<file path="src/rtl/hssaer_tx_fifo_enc.sv">
// HSSAER single-rate transmit encoder with an input FIFO.
// Frames ("11" + DSIZE data bits MSB first [+ parity] + GAP zeros) and
// keepalive symbols ("1" + GAP zeros) are sent NRZI, one bit per clk.
// Optional build macro: HSSAER_TX_PARITY_EN appends an even-parity bit.
module hssaer_tx_fifo_enc #(
    parameter int unsigned DSIZE     = 32,
    parameter int unsigned FIFO_AW   = 4,
    parameter int unsigned GAP       = 2,
    parameter int unsigned KA_PERIOD = 16
) (
    input  logic               clk,
    input  logic               _rst,
    input  logic [DSIZE-1:0]   s_data_i,
    input  logic               s_valid_i,
    output logic               s_ready_o,
    input  logic               keepalive_i,
    output logic               tx_o,
    output logic               run_o,
    output logic               first_o,
    output logic               last_o,
    output logic               alive_o,
    output logic [FIFO_AW:0]   fifo_level_o
);

    localparam int unsigned DEPTH   = 1 << FIFO_AW;
    localparam int unsigned LW      = FIFO_AW + 1;
    localparam int unsigned CNT_MAX = (DSIZE > GAP) ? DSIZE : GAP;
    localparam int unsigned CW      = $clog2(CNT_MAX + 1);
    localparam int unsigned KW      = $clog2(KA_PERIOD + 1);

    localparam logic [2:0] ST_IDLE = 3'd0;
    localparam logic [2:0] ST_PRE  = 3'd1;
    localparam logic [2:0] ST_DATA = 3'd2;
    localparam logic [2:0] ST_GAP  = 3'd4;
    localparam logic [2:0] ST_KA   = 3'd5;
`ifdef HSSAER_TX_PARITY_EN
    localparam logic [2:0] ST_PAR  = 3'd3;
`endif

    // FIFO storage and pointers
    logic [DSIZE-1:0]   mem_q [DEPTH];
    logic [FIFO_AW-1:0] wptr_q, rptr_q;
    logic [LW-1:0]      level_q, level_d;
    logic               ready_q;
    logic               push, pop, empty;
    logic [DSIZE-1:0]   head;

    // Encoder state
    logic [2:0]         state_q, state_d;
    logic [CW-1:0]      cnt_q, cnt_d;
    logic [DSIZE-1:0]   sh_q, sh_d;
    logic [KW-1:0]      ka_q, ka_d;
    logic               tx_q, tx_d;
    logic               run_q, run_d;
    logic               first_q, first_d;
    logic               last_q, last_d;
    logic               alive_q, alive_d;
    logic               bit_l;
    logic               start_frame;
`ifdef HSSAER_TX_PARITY_EN
    logic               par_q, par_d;
`endif

    assign push  = s_valid_i & ready_q;
    assign empty = (level_q == '0);
    assign head  = mem_q[rptr_q];

    // Next FIFO occupancy; ready is precomputed so it is registered
    always_comb begin
        level_d = level_q;
        case ({push, pop})
            2'b10:   level_d = level_q + 1'b1;
            2'b01:   level_d = level_q - 1'b1;
            default: level_d = level_q;
        endcase
    end

    // FIFO data write (no reset needed on storage)
    always_ff @(posedge clk) begin
        if (push) begin
            mem_q[wptr_q] <= s_data_i;
        end
    end

    // FIFO pointers, occupancy and ready flag
    always_ff @(posedge clk or negedge _rst) begin
        if (!_rst) begin
            wptr_q  <= '0;
            rptr_q  <= '0;
            level_q <= '0;
            ready_q <= 1'b0;
        end else begin
            if (push) wptr_q <= wptr_q + 1'b1;
            if (pop)  rptr_q <= rptr_q + 1'b1;
            level_q <= level_d;
            ready_q <= (level_d != LW'(DEPTH));
        end
    end

    // Encoder next state; bit_l is the logical bit going onto the line next
    always_comb begin
        state_d     = state_q;
        cnt_d       = cnt_q;
        sh_d        = sh_q;
        ka_d        = '0;
        pop         = 1'b0;
        bit_l       = 1'b0;
        run_d       = 1'b0;
        first_d     = 1'b0;
        last_d      = 1'b0;
        alive_d     = 1'b0;
        start_frame = 1'b0;
`ifdef HSSAER_TX_PARITY_EN
        par_d       = par_q;
`endif
        case (state_q)
            ST_IDLE: begin
                if (!empty) begin
                    start_frame = 1'b1;
                end else if (keepalive_i && !push) begin
                    // a word arriving this edge beats the keepalive
                    if (ka_q == KW'(KA_PERIOD - 1)) begin
                        state_d = ST_KA;
                        bit_l   = 1'b1;
                        alive_d = 1'b1;
                    end else begin
                        ka_d = ka_q + 1'b1;
                    end
                end
            end
            ST_PRE: begin
                run_d = 1'b1;
                if (cnt_q == '0) begin
                    cnt_d = CW'(1);
                    bit_l = 1'b1;
                end else begin
                    state_d = ST_DATA;
                    cnt_d   = '0;
                    bit_l   = sh_q[DSIZE-1];
                    sh_d    = {sh_q[DSIZE-2:0], 1'b0};
                end
            end
            ST_DATA: begin
                if (cnt_q != CW'(DSIZE - 1)) begin
                    cnt_d = cnt_q + 1'b1;
                    bit_l = sh_q[DSIZE-1];
                    sh_d  = {sh_q[DSIZE-2:0], 1'b0};
                    run_d = 1'b1;
`ifdef HSSAER_TX_PARITY_EN
                    last_d = 1'b0;
`else
                    last_d = (cnt_q == CW'(DSIZE - 2));
`endif
                end else begin
`ifdef HSSAER_TX_PARITY_EN
                    state_d = ST_PAR;
                    bit_l   = par_q;
                    run_d   = 1'b1;
                    last_d  = 1'b1;
`else
                    state_d = ST_GAP;
                    cnt_d   = '0;
`endif
                end
            end
`ifdef HSSAER_TX_PARITY_EN
            ST_PAR: begin
                state_d = ST_GAP;
                cnt_d   = '0;
            end
`endif
            ST_GAP: begin
                if (cnt_q == CW'(GAP - 1)) begin
                    if (!empty) begin
                        start_frame = 1'b1;
                    end else begin
                        state_d = ST_IDLE;
                    end
                end else begin
                    cnt_d = cnt_q + 1'b1;
                end
            end
            ST_KA: begin
                state_d = ST_GAP;
                cnt_d   = '0;
            end
            default: begin
                state_d = ST_IDLE;
            end
        endcase

        // Frame launch: pop the head word and put the first preamble bit out
        if (start_frame) begin
            pop     = 1'b1;
            state_d = ST_PRE;
            cnt_d   = '0;
            sh_d    = head;
            bit_l   = 1'b1;
            run_d   = 1'b1;
            first_d = 1'b1;
`ifdef HSSAER_TX_PARITY_EN
            par_d   = ^head;
`endif
        end

        tx_d = tx_q ^ bit_l;
    end

    // Encoder state and registered line outputs
    always_ff @(posedge clk or negedge _rst) begin
        if (!_rst) begin
            state_q <= ST_IDLE;
            cnt_q   <= '0;
            sh_q    <= '0;
            ka_q    <= '0;
            tx_q    <= 1'b0;
            run_q   <= 1'b0;
            first_q <= 1'b0;
            last_q  <= 1'b0;
            alive_q <= 1'b0;
`ifdef HSSAER_TX_PARITY_EN
            par_q   <= 1'b0;
`endif
        end else begin
            state_q <= state_d;
            cnt_q   <= cnt_d;
            sh_q    <= sh_d;
            ka_q    <= ka_d;
            tx_q    <= tx_d;
            run_q   <= run_d;
            first_q <= first_d;
            last_q  <= last_d;
            alive_q <= alive_d;
`ifdef HSSAER_TX_PARITY_EN
            par_q   <= par_d;
`endif
        end
    end

    assign s_ready_o    = ready_q;
    assign tx_o         = tx_q;
    assign run_o        = run_q;
    assign first_o      = first_q;
    assign last_o       = last_q;
    assign alive_o      = alive_q;
    assign fifo_level_o = level_q;

endmodule

</file>
<file path="config.mk">
export PLATFORM = asap7
export DESIGN_NAME = hssaer_tx_fifo_enc
export DESIGN_NICKNAME = d
export VERILOG_FILES = /design/src/rtl/hssaer_tx_fifo_enc.sv
export SDC_FILE = /design/constraint.sdc
export NUM_CORES = 1
export LEC_CHECK = 0
export ABC_AREA = 1
export BUFFER_PORTS_ARGS = -buffer_cell BUFx2_ASAP7_75t_R
export CORE_UTILIZATION = 63
export CORNER = WC
export CTS_CLUSTER_DIAMETER = 25
export CTS_CLUSTER_SIZE = 12
export DETAILED_ROUTE_END_ITERATION = 7
export PLACE_DENSITY = 0.82
export SYNTH_ARGS = -nofsm -noshare
export SYNTH_HDL_FRONTEND = slang
export SYNTH_SLANG_ARGS = --single-unit
</file>
<file path="constraint.sdc">
# times in ps, capacitances in fF
create_clock -name clk -period 595 [get_ports clk]
set_input_delay 29.75 -clock clk [delete_from_list [all_inputs] [get_ports clk]]
set_output_delay 29.75 -clock clk [all_outputs]
set_load 0.5 [all_outputs]
</file>
# Word level (Yosys, flattened, before mapping)
# Memory sizes are Yosys's and may differ from the RTL's.
# Cells that the tools add are included.
# totals
reg_bits	65
ram_bits	512
in_bits	36
output_inout_bits	11
word_cells	94
mem_count	1
# op_classes
add_sub_neg	6
n_eq_ne	20
n_mux	42
bitwise_logic	2
n_reduce_logical	10
# mem_list
name	depth	width	rd	rd_ports_with_merged_regs	write_ports	line	text
mem_q	16	32	1	0	1	41	logic [DSIZE-1:0] mem_q [DEPTH];
# ops
op	n
32-bit 2-to-1 mux	3
32-bit one-hot mux with 2 select lines	1
3-bit != test (second input constant)	9
3-bit 2-to-1 mux	8
6-bit one-hot mux with 4 select lines	1
5-bit 2-to-1 mux	4
6-bit 2-to-1 mux	3
1-bit 2-to-1 mux	17
3-bit one-hot mux with 5 select lines	1
5-bit by 1-bit adder with 5-bit output (second input constant)	2
5-bit one-hot mux with 2 select lines	1
4-bit by 1-bit adder with 4-bit output (second input constant)	2
7-bit AND reduction	1
6-bit by 1-bit adder with 6-bit output (second input constant)	1
3-bit equality test (second input constant)	2
6-bit by 1-bit equality test with 1-bit output (second input constant)	1
6-bit by 5-bit equality test with 1-bit output (second input constant)	1
6-bit logical NOT	1
6-bit by 5-bit != test with 1-bit output (second input constant)	1
5-bit by 4-bit equality test with 1-bit output (second input constant)	1
5-bit logical NOT	1
5-bit != test (second input constant)	1
5-bit nonzero test	1
5-bit by 1-bit subtractor with 5-bit output (second input constant)	1
other kinds (14)	15

# Longest topological paths before layout
# Gate-level depths: netlist of the first run.
# depth
ltp_word	8
depth_mapped	11

# Worst setup path before layout of the first run
# OpenSTA, ideal clock, no wires.
# synth_timing
path_type	reg2reg
start	reg cnt_q[3]
end	reg ready_q (netlist: s_ready_o)
setup_time_ps	38.2
t_arrival_ps	481.3
path_slack_ps	75.5
path_stages_with_launch	11
synth_period_minus_slack_ps	519.5
cell_sequence	DFFASRHQNx1 -> NAND2x1 -> NOR2x1 -> AOI21x1 -> NOR3x2 -> FAx1 -> OAI21x1 -> OAI21x1 -> NAND2x1 -> AOI21x1 -> NAND3x1
# synth_between
elab_chain_len	7
word_cells_on_any_way	8
cone_classes	eq/ne: 4; mux: 4
# synth_rtl
element	line	text
start, declared	50	logic [CW-1:0] cnt_q, cnt_d;
start signal, assigned	226	cnt_q <= cnt_d;
6-bit by 1-bit equality test with 1-bit output *	173	if (cnt_q == CW'(GAP - 1)) begin
1-bit 2-to-1 mux *	173	
1-bit one-hot mux with 2 select lines *	116	case (state_q)
1-bit 2-to-1 mux *	193	if (start_frame) begin
2-bit by 1-bit equality test with 1-bit output or 2-bit equality test (tied branches)	71	case ({push, pop})
5-bit one-hot mux with 2 select lines *	71	
5-bit != test *	96	ready_q <= (level_d != LW'(DEPTH));
end signal, assigned	96	
end, declared	44	logic ready_q;
# Mark *: on every way between the ends. The rest lies on a longest branch, timed or not.
# A chain may end at the register's enable or synchronous reset.

# Worst setup path in the final report of the first run
# layout_timing
start	reg ready_q (netlist: s_ready_o)
end	mem mem_q[3][17]
# layout_between
elab_chain_len	3
# layout_rtl
element	line	text
1-bit AND	64	assign push = s_valid_i & ready_q;
1-bit 2-to-1 mux	80	if (push) begin
1-bit 2-to-1 mux (implied by the code)	81	mem_q[wptr_q] <= s_data_i;
end, declared	41	
# Every way passes these cells.

==> results.cfg, run 1 <==
[outcome]
status = finished clean

[timing]
post-route-min-period_ps = 578
slew_viol_final = 0
hold_viol_final = 0
tns_ps = 0
tightestPinTransition_ps = 258
finClkSkew_ps = 18.4
fmax_mhz = 1730
period_share_pct = 97.1
setup_viol = 0
rsz0062_at_grt = false
timing.hold.ws_ps = 1.92
slew-limit-headroom_pct = 19.4

[final_layout]
ff_latch_area_um2 = 174
final_util_pct = 67.8
multiInputGateArea_um2 = 179
drive_gt1_share_pct = 18.7
post-route-cell-area_um2 = 402
antennaDiodeCount = 0
synthToLayoutAreaGrowth_pct = 6.90
final_nets = 2922
fillCellCount = 2788

[floorplan]
die_w_um = 26.4
die-area_um2 = 699
io_pins = 47
coreArea_um2 = 593
initial_utilization_pct = 63.5
die_h_um = 26.4
row_count = 90

[setup_path]
r2r_end = mem_q[3][17]
crit_path_max_fanout = 14
crit_start = s_ready_o
r2r_cells = 8
critical_path_class = reg2reg
r2r_start = s_ready_o
required_ps = 728
cp-end-kind = register
crit_chain = INVx2, AND2x2, AND3x2, AND3x1, BUFx5, NOR2x1, AO21x1, BUFx2
max_stage_delay_ps = 118
crit_arrival_ps = 710
cpMaxStageDelayCell = AND3x1
ff2ff_setup_slack_ps = 17
startpoint_type = register

[synth]
yosys.area.top_type = DFFHQNx1
synth.top_cell.area_share_pct = 39.7
synthSimpleGateAreaFrac_pct = 17.1
seq_area_frac_synth_pct = 46.2
ys_async_sr_fraction_pct = 11.3
avgSynthCellArea_um2 = 0.135
synth_xor_area_share_pct = 0.469
synth_compound_area_share_pct = 29.9
synthAdderAreaFrac_pct = 0.0542
syn_area_um2 = 376
synth_cells = 2786
synth.most_common_cell = AO21x1
synth.area.top_cells = DFFHQNx1 (40%), AO21x1 (19%), NOR2x1 (13%)
synth-seq-cells = 577
synth_comb_area_leader = compound AO/OA/AOI/OAI gates
ys_warn_count = 1
synthFlopType = DFFHQNx1
synthDistinctLibCells = 40
synthTopCellsByCount = AO21x1 (810), NOR2x1 (546), DFFHQNx1 (512)

[route]
route.detailed.drc = 0
ant_nets = 0
wl_m3_um = 4020
drtIter0Drc = 595
m4_length_um = 1200
wl_per_cell_um = 2.65
vias_per_cell = 8.35
wirelength_m2_um = 2840
drt_first_pass_iters = 4
totalWireLength_um = 8190
via_count = 25800

[place]
dp_hpwl_um = 4670
gp_congestion = 0.586
place_area_um2 = 375
portBuffers = 46

[power]
finalPower_uw = 5330
power_density_nw_per_um2 = 13300
power_leakage_uw = 4.33
ir_drop_mv = 5.97

[clock_tree]
clockBufferDepth = 3
worstSkewPairLatency_ps = 151
cts_sinks = 577
cts_tree = done
cts_buffers = 54
cts_setup_buffers = 0
clk_pin_slew_ps = 19
htree_levels = 2
cts-root-buf = BUFx8
hold_buffers = 113

[grt]
grt_max_degree = 105
overflow = 0
grt_usage_pct = 13.8
grt_first_pass_wirelength_um = 12600
grt_pass1_vias = 23200

[hold_path]
min_path_type = in2async

[flow_run]
maxCapViolCount = 0
==> power breakdown <==
| part | leakage [uW] | internal, uW | switching (uW) | total [uW] |
|---|---|---|---|---|
| Clock | 0.397 | 502 | 341 | 844 |
| Sequential | 1.74 | 1780 | 347 | 2130 |
| Combinational | 2.19 | 1230 | 1120 | 2360 |
==> metrics by stage <==
| stage | instances | setup slack, ps |
|---|---|---|
| global route | 3084 | 3.39 |
| floorplan | 2850 | 75.5 |
| global placement | 2896 | 65.7 |
| CTS | 3084 | 25.6 |
| finish | 3084 | 17.3 |
| detailed placement | 2896 | 60.9 |
==> cells in the final DEF (no fill, tap or decap), drive strengths merged, types with 2 or more instances in the layout <==
cell and count:
OR3 63, OA21 178, AO22 2, AND2 19
AOI221 21, BUF 303, AND3 57, AND4 13
CKINVDC 2, NOR3 2, NOR2 547, AOI21 38
OAI22 42, NAND3 3, XOR2 11, OA211 12
AO21 810, INV 62, NAND2 17, OAI21 42
AO32 2, DFFASRHQN 65, DFFHQN 512, AOI22 13
TIEHI 65
==> sequential cells by signal (all words and copies together), names as in the netlist <==
register	cells
alive_o	1
cnt_q	6
fifo_level_o	5
first_o	1
ka_q	5
last_o	1
mem_q	512
rptr_q	4
run_o	1
s_ready_o	1
sh_q	32
state_q	3
tx_o	1
wptr_q	4
==> layer usage <==
layer	global-route usage (%)	share of wire, %
M5	1.74	1.6
M6	0	0
M2	33.3	35
M3	28.8	49
M7	0	0
M4	3.21	15
==> cell families (layout without fill, tap and decap cells) <==
logic type,count (synthesis),in the layout
fa+ha+maj,1,1
xor+xnor,11,11
other cells,1,65
compound gates,1160,1160
flops,577,577
buf+inv,313,367
simple gates,723,723
==> critical path: cells and delay by family, from the launching register on <==
| family | cells | cell delay, ps |
|---|---|---|
| AO/OA/AOI/OAI | 1 | 35 |
| buffers and inverters | 3 | 141 |
| flip-flops | 1 | 92 |
| AND/OR/NAND/NOR | 4 | 280 |
==> how the worst max path moves through the flow <==
stage | end | slack, ps
6_report | mem_q[3][17] | 17
5_1_grt | mem_q[3][6] | 3
4_1_cts | mem_q[3][17] | 26
3_5_place_dp | sh_q[13] | 61
3_3_place_gp | sh_q[18] | 66
2_1_floorplan | s_ready_o | 75
==> final cells by class <==
class / count / area share (%)
multi-input combinational: 1895 / 44.4
sequential: 577 / 43.2
timing repair buffer: 231 / 4.86
clock buffer: 72 / 4.51
tap: 180 / 1.30
inverter: 61 / 0.743
tie: 65 / 0.707
clock inverter: 3 / 0.225
Note: power is estimated with default switching activity, not from simulation.
==> run 2: changes to the inputs <==
--- a/config.mk
+++ b/config.mk
@@ -7,12 +7,13 @@
 export LEC_CHECK = 0
 export ABC_AREA = 1
 export BUFFER_PORTS_ARGS = -buffer_cell BUFx2_ASAP7_75t_R
-export CORE_UTILIZATION = 63
+export CORE_UTILIZATION = 64
 export CORNER = WC
+export CTS_BUF_LIST = BUFx2_ASAP7_75t_R
 export CTS_CLUSTER_DIAMETER = 25
 export CTS_CLUSTER_SIZE = 12
 export DETAILED_ROUTE_END_ITERATION = 7
-export PLACE_DENSITY = 0.82
+export PLACE_DENSITY = 0.83
 export SYNTH_ARGS = -nofsm -noshare
 export SYNTH_HDL_FRONTEND = slang
 export SYNTH_SLANG_ARGS = --single-unit
==> results.cfg, run 2 (same netlist as run 1, synthesis figures left out) <==
[outcome]
status = finished clean

[timing]
post-route-min-period_ps = 578
hold_viol_final = 0
fmax_mhz = 1730
tns_ps = 0
slew-limit-headroom_pct = 17.1
slew_viol_final = 0
setup_viol = 0
rsz0062_at_grt = false
timing.hold.ws_ps = 15.5
period_share_pct = 97.2
finClkSkew_ps = 26.1
tightestPinTransition_ps = 265

[route]
drtIter0Drc = 534
route.detailed.drc = 0
drt_first_pass_iters = 4
via_count = 26200
totalWireLength_um = 8220
ant_nets = 0
wl_per_cell_um = 2.59
vias_per_cell = 8.23

[grt]
top_usage_layer = M2
overflow = 0
grt_max_degree = 114
grt_pass1_vias = 23600
grt_first_pass_wirelength_um = 12600
m4_usage_pct = 2.78
grt_use_m3_pct = 28.9
use_m2_pct = 34.0
grt_usage_pct = 13.9

[setup_path]
cp-end-kind = register
required_ps = 774
r2r_end = mem_q[7][19]
ff2ff_setup_slack_ps = 17
crit_chain = INVx2, AND2x2, BUFx2, AND3x2, AND3x1, BUFx6f, NOR2x1, AO21x1, BUFx2
max_stage_delay_ps = 104
crit_path_max_fanout = 36
crit_arrival_ps = 758
startpoint_type = register
r2r_start = s_ready_o
cpMaxStageDelayCell = DFFASRHQNx1
critical_path_class = reg2reg
r2r_cells = 9
cpMostUsedCell = BUFx2

[floorplan]
die_h_um = 26.3
coreArea_um2 = 581
row_count = 89
die_w_um = 26.3
io_pins = 47
die-area_um2 = 689
initial_utilization_pct = 64.8

[place]
gp_congestion = 0.577
dp_hpwl_um = 4690
portBuffers = 46

[final_layout]
drive_gt1_share_pct = 21.3
top_regs = mem_q (512), sh_q (32), cnt_q (6)
antennaDiodeCount = 0
mostFrequentLayoutCells = AO21x1 (810), NOR2x1 (546), DFFHQNx1 (512), BUFx2 (345), OA21x2 (178)
final_nets = 3018
synthToLayoutAreaGrowth_pct = 5.25
regMostFlops = mem_q
layout_commonest_cell = AO21x1
largest_reg_flops = 512

[power]
power_leakage_uw = 4.10
power_density_nw_per_um2 = 12300
ir_drop_mv = 6.46
finalPower_uw = 4870

[clock_tree]
cts_sinks = 577
clk_pin_slew_ps = 70
cts_tree = done
cts-root-buf = BUFx2
worstSkewPairLatency_ps = 188
htree_levels = 2
cts_setup_buffers = 0
cts_buffers = 54
hold_buffers = 194
clockBufferDepth = 3

[hold_path]
min_path_type = in2async

[flow_run]
maxCapViolCount = 0
run 2: changes by cell type in the layout (fill, tap and decap cells not counted), sizes merged:
cell | before | now
BUF | 303 | 401
INV | 62 | 63
CKINVDC | 2 | 1
run 2: layer usage:
layer | wire length (um) | part of all wire (%)
M2 | 2850 | 35
M3 | 4060 | 49
M4 | 1170 | 14
M5 | 144 | 1.8
M6 | 3 | 0.036
M7 | 1 | 0.012
run 2: metrics by stage:
| stage | instances | worst slack, ps | instance area, um^2 | utilization, % |
|---|---|---|---|---|
| finish | 3180 | 16.7 | 396 | 68.2 |
| global route | 3180 | 3.36 | 396 | 68.2 |
| CTS | 3165 | 28.2 | 395 | 68.0 |
| detailed placement | 2894 | 54.7 | 375 | 64.5 |
| global placement | 2894 | 58.3 | 375 | 64.5 |
| floorplan | 2850 | 75.5 | 379 | - |
run 2: worst max-delay path: cells and delay by family (launching register included):
kind / cells / cell delay (ps)
AOI/OAI and AO/OA: 1 / 37
DFF: 1 / 104
and+or+nand+nor: 4 / 236
buffers and inverters: 4 / 177
run 2: cell type report:
class / count / area, um^2
fillers: 2750 / 185
multi-input cells: 1895 / 179
flip-flops and latches: 577 / 174
repair buffers: 327 / 26.6
clock buffers: 74 / 5.39
well taps: 178 / 5.19
inverters: 61 / 2.99
tie cells: 65 / 2.84
clock inverters: 3 / 0.467
run 2: power by group:
group          total (uW)  switching (uW)  internal, uW
clock                 380             280          99.8
sequential           2120             348          1770
combinational        2370            1130          1250
run 2: worst max path at each step:
stage / startpoint / endpoint / cells past startpoint / slack, ps
2_1_floorplan: cnt_q[3] / s_ready_o / 10 / 75
3_3_place_gp: cnt_q[1] / sh_q[18] / 10 / 58
3_5_place_dp: fifo_level_o[2] / sh_q[21] / 10 / 55
4_1_cts: s_ready_o / mem_q[7][19] / 9 / 28
5_1_grt: s_ready_o / mem_q[7][8] / 9 / 3
6_report: s_ready_o / mem_q[7][19] / 9 / 17
==> run 3: changes to the inputs <==
--- a/config.mk
+++ b/config.mk
@@ -5,7 +5,6 @@
 export SDC_FILE = /design/constraint.sdc
 export NUM_CORES = 1
 export LEC_CHECK = 0
-export ABC_AREA = 1
 export BUFFER_PORTS_ARGS = -buffer_cell BUFx2_ASAP7_75t_R
 export CORE_UTILIZATION = 64
 export CORNER = WC
==> results.cfg, run 3 <==
[setup_path]
cpLargestDelayFamily = compound AO/OA/AOI/OAI gates
crit_arrival_ps = 753
critPathBufInv = 1
max_stage_delay_ps = 135
cp-end-kind = register
crit_chain = BUFx6f, NAND2x1, OA211x2, OR3x1, OA211x2, OR3x1, OA211x2
cpMaxStageDelayCell = DFFASRHQNx1
cpMostUsedCell = OA211x2
startpoint_type = register
required_ps = 771
critical_path_class = reg2reg
crit_path_max_fanout = 89

[final_layout]
antennaDiodeCount = 0
final_util_pct = 68.0
drive_gt1_share_pct = 25.0
final_nets = 3313
largest_reg_flops = 512
final_cells = 3485
top_regs = mem_q (512), sh_q (32), cnt_q (6)
layout_commonest_cell = AO21x1
mostFrequentLayoutCells = AO21x1 (566), NOR2x1 (519), DFFHQNx1 (512), BUFx2 (369), INVx1 (299)
regMostFlops = mem_q
synthToLayoutAreaGrowth_pct = 5.14

[clock_tree]
cts_tree = done
cts-root-buf = BUFx2
ctsResizeCount = 0
worstSkewPairLatency_ps = 184
cts_buffers = 54
clk_pin_slew_ps = 64
htree_levels = 2
cts_sinks = 577
clockBufferDepth = 3

[synth]
synth.top_cell.area_share_pct = 38.1
avgSynthCellArea_um2 = 0.127
synthSimpleGateAreaFrac_pct = 22.4
yosys.area.top_type = DFFHQNx1
synth-seq-cells = 577
synthAdderAreaFrac_pct = 0.0521
synthTopCellsByCount = AO21x1 (566), NOR2x1 (519), DFFHQNx1 (512)
ys_async_sr_fraction_pct = 11.3
seq_area_frac_synth_pct = 44.4
ys_warn_count = 1
synth_xor_area_share_pct = 0.614
synth.most_common_cell = AO21x1
synthFlopType = DFFHQNx1
syn_area_um2 = 392
synth.area.top_cells = DFFHQNx1 (38%), AO21x1 (13%), NOR2x1 (12%)
synth_comb_area_leader = compound AO/OA/AOI/OAI gates
synth_compound_area_share_pct = 23.2
synthDistinctLibCells = 39
synth_cells = 3087

[timing]
finClkSkew_ps = 24.3
post-route-min-period_ps = 578
slew-limit-headroom_pct = 21.4
setup_viol = 0
fmax_mhz = 1730
slew_viol_final = 0
tightestPinTransition_ps = 252
rsz0062_at_grt = false
hold_viol_final = 0
tns_ps = 0
period_share_pct = 97.1

[route]
drtIter0Drc = 739
wl_per_cell_um = 2.41
via_count = 27700
vias_per_cell = 7.96
m4_length_um = 1260
ant_nets = 0
drt_first_pass_iters = 4
wirelength_m2_um = 2780
wl_m3_um = 4200
route.detailed.drc = 0
totalWireLength_um = 8410

[floorplan]
row_count = 91
die-area_um2 = 715
die_w_um = 26.7
die_h_um = 26.7
io_pins = 47
initial_utilization_pct = 64.6
coreArea_um2 = 606

[place]
dp_hpwl_um = 5150
gp_congestion = 0.588
placed_cells = 3191
portBuffers = 46

[power]
ir_drop_mv = 5.26
power_density_nw_per_um2 = 12000
power_leakage_uw = 4.22

[outcome]
status = finished clean

[grt]
overflow = 0
grt_first_pass_wirelength_um = 12900
grt_max_degree = 90
grt_pass1_vias = 24900
grt_usage_pct = 13.9

[hold_path]
min_path_type = in2reg

[flow_run]
maxCapViolCount = 0
[run 3: final timing paths]
check	cells after the start	slack, ps	to	start
max reg2reg	7	17	sh_q[15]	rptr_q[0]
min in group asynchronous	8	30	ka_q[0]	_rst
max	7	17	sh_q[15]	rptr_q[0]
min reg2reg	2	97	ka_q[4]	ka_q[4]
min	6	16	mem_q[10][10]	s_data_i[10]
max in group asynchronous	8	488	sh_q[11]	_rst
[run 3: what timing repair did]
item,4_1_cts,5_1_grt
setup buffers,0,2
hold endpoints to repair,597,170
hold buffers,192,17
setup endpoints to repair,0,1
[run 3: routing by layer]
metal / up-vias / global-route usage, % / part of all wire (%)
M1: 10500 / - / -
M2: 14900 / 33.5 / 33
M3: 2182 / 29.5 / 50
M4: 156 / 2.57 / 15
M5: 6 / 2.07 / 1.8
M6: 0 / 0 / 0.19
M7: - / 0 / 0
[run 3: stage by stage]
stage                     hold WS (ps)  power [uW]  setup WS [ps]  area (um^2)
after floorplan                   1.50        4330           39.0          395
after global placement            58.4        4440           38.0          390
after detailed placement          58.9        4490           34.6          390
after CTS                        0.161        4890           24.0          411
after global routing             0.110        5080           1.86          412
final                             16.4        4930           17.4          412
[run 3: logic make-up (layout without fill, tap and decap cells)]
| logic type | count (synthesis) | count (layout) |
|---|---|---|
| flops | 577 | 577 |
| other cells | 1 | 65 |
| xor+xnor | 15 | 15 |
| simple gates | 989 | 989 |
| buf+inv | 590 | 742 |
| compound gates | 914 | 914 |
| fa+ha+maj | 1 | 1 |
[run 3: cell type report]
| type | instances | area [um^2] |
|---|---|---|
| Tie cell | 65 | 2.84 |
| Timing Repair Buffer | 354 | 29.0 |
| Sequential cell | 577 | 174 |
| Clock inverter | 3 | 0.467 |
| Multi-Input combinational cell | 1919 | 181 |
| Tap cell | 182 | 5.31 |
| Clock buffer | 80 | 5.83 |
| Inverter | 305 | 13.4 |
| Fill cell | 2841 | 194 |
[run 3: worst register-to-register path, stage by stage (launching register included)]
cell	delay (ps)
DFFASRHQNx1	135
BUFx6f	96
NAND2x1	76
OA211x2	61
OR3x1	47
OA211x2	54
OR3x1	47
OA211x2	54
[run 3: power by group]
part	leakage (uW)	total, uW	switching [uW]	internal [uW]
Combinational	2.39	2430	1100	1330
Sequential	1.75	2110	347	1770
Clock	0.0804	386	279	107
Total	4.22	4930	1720	3200
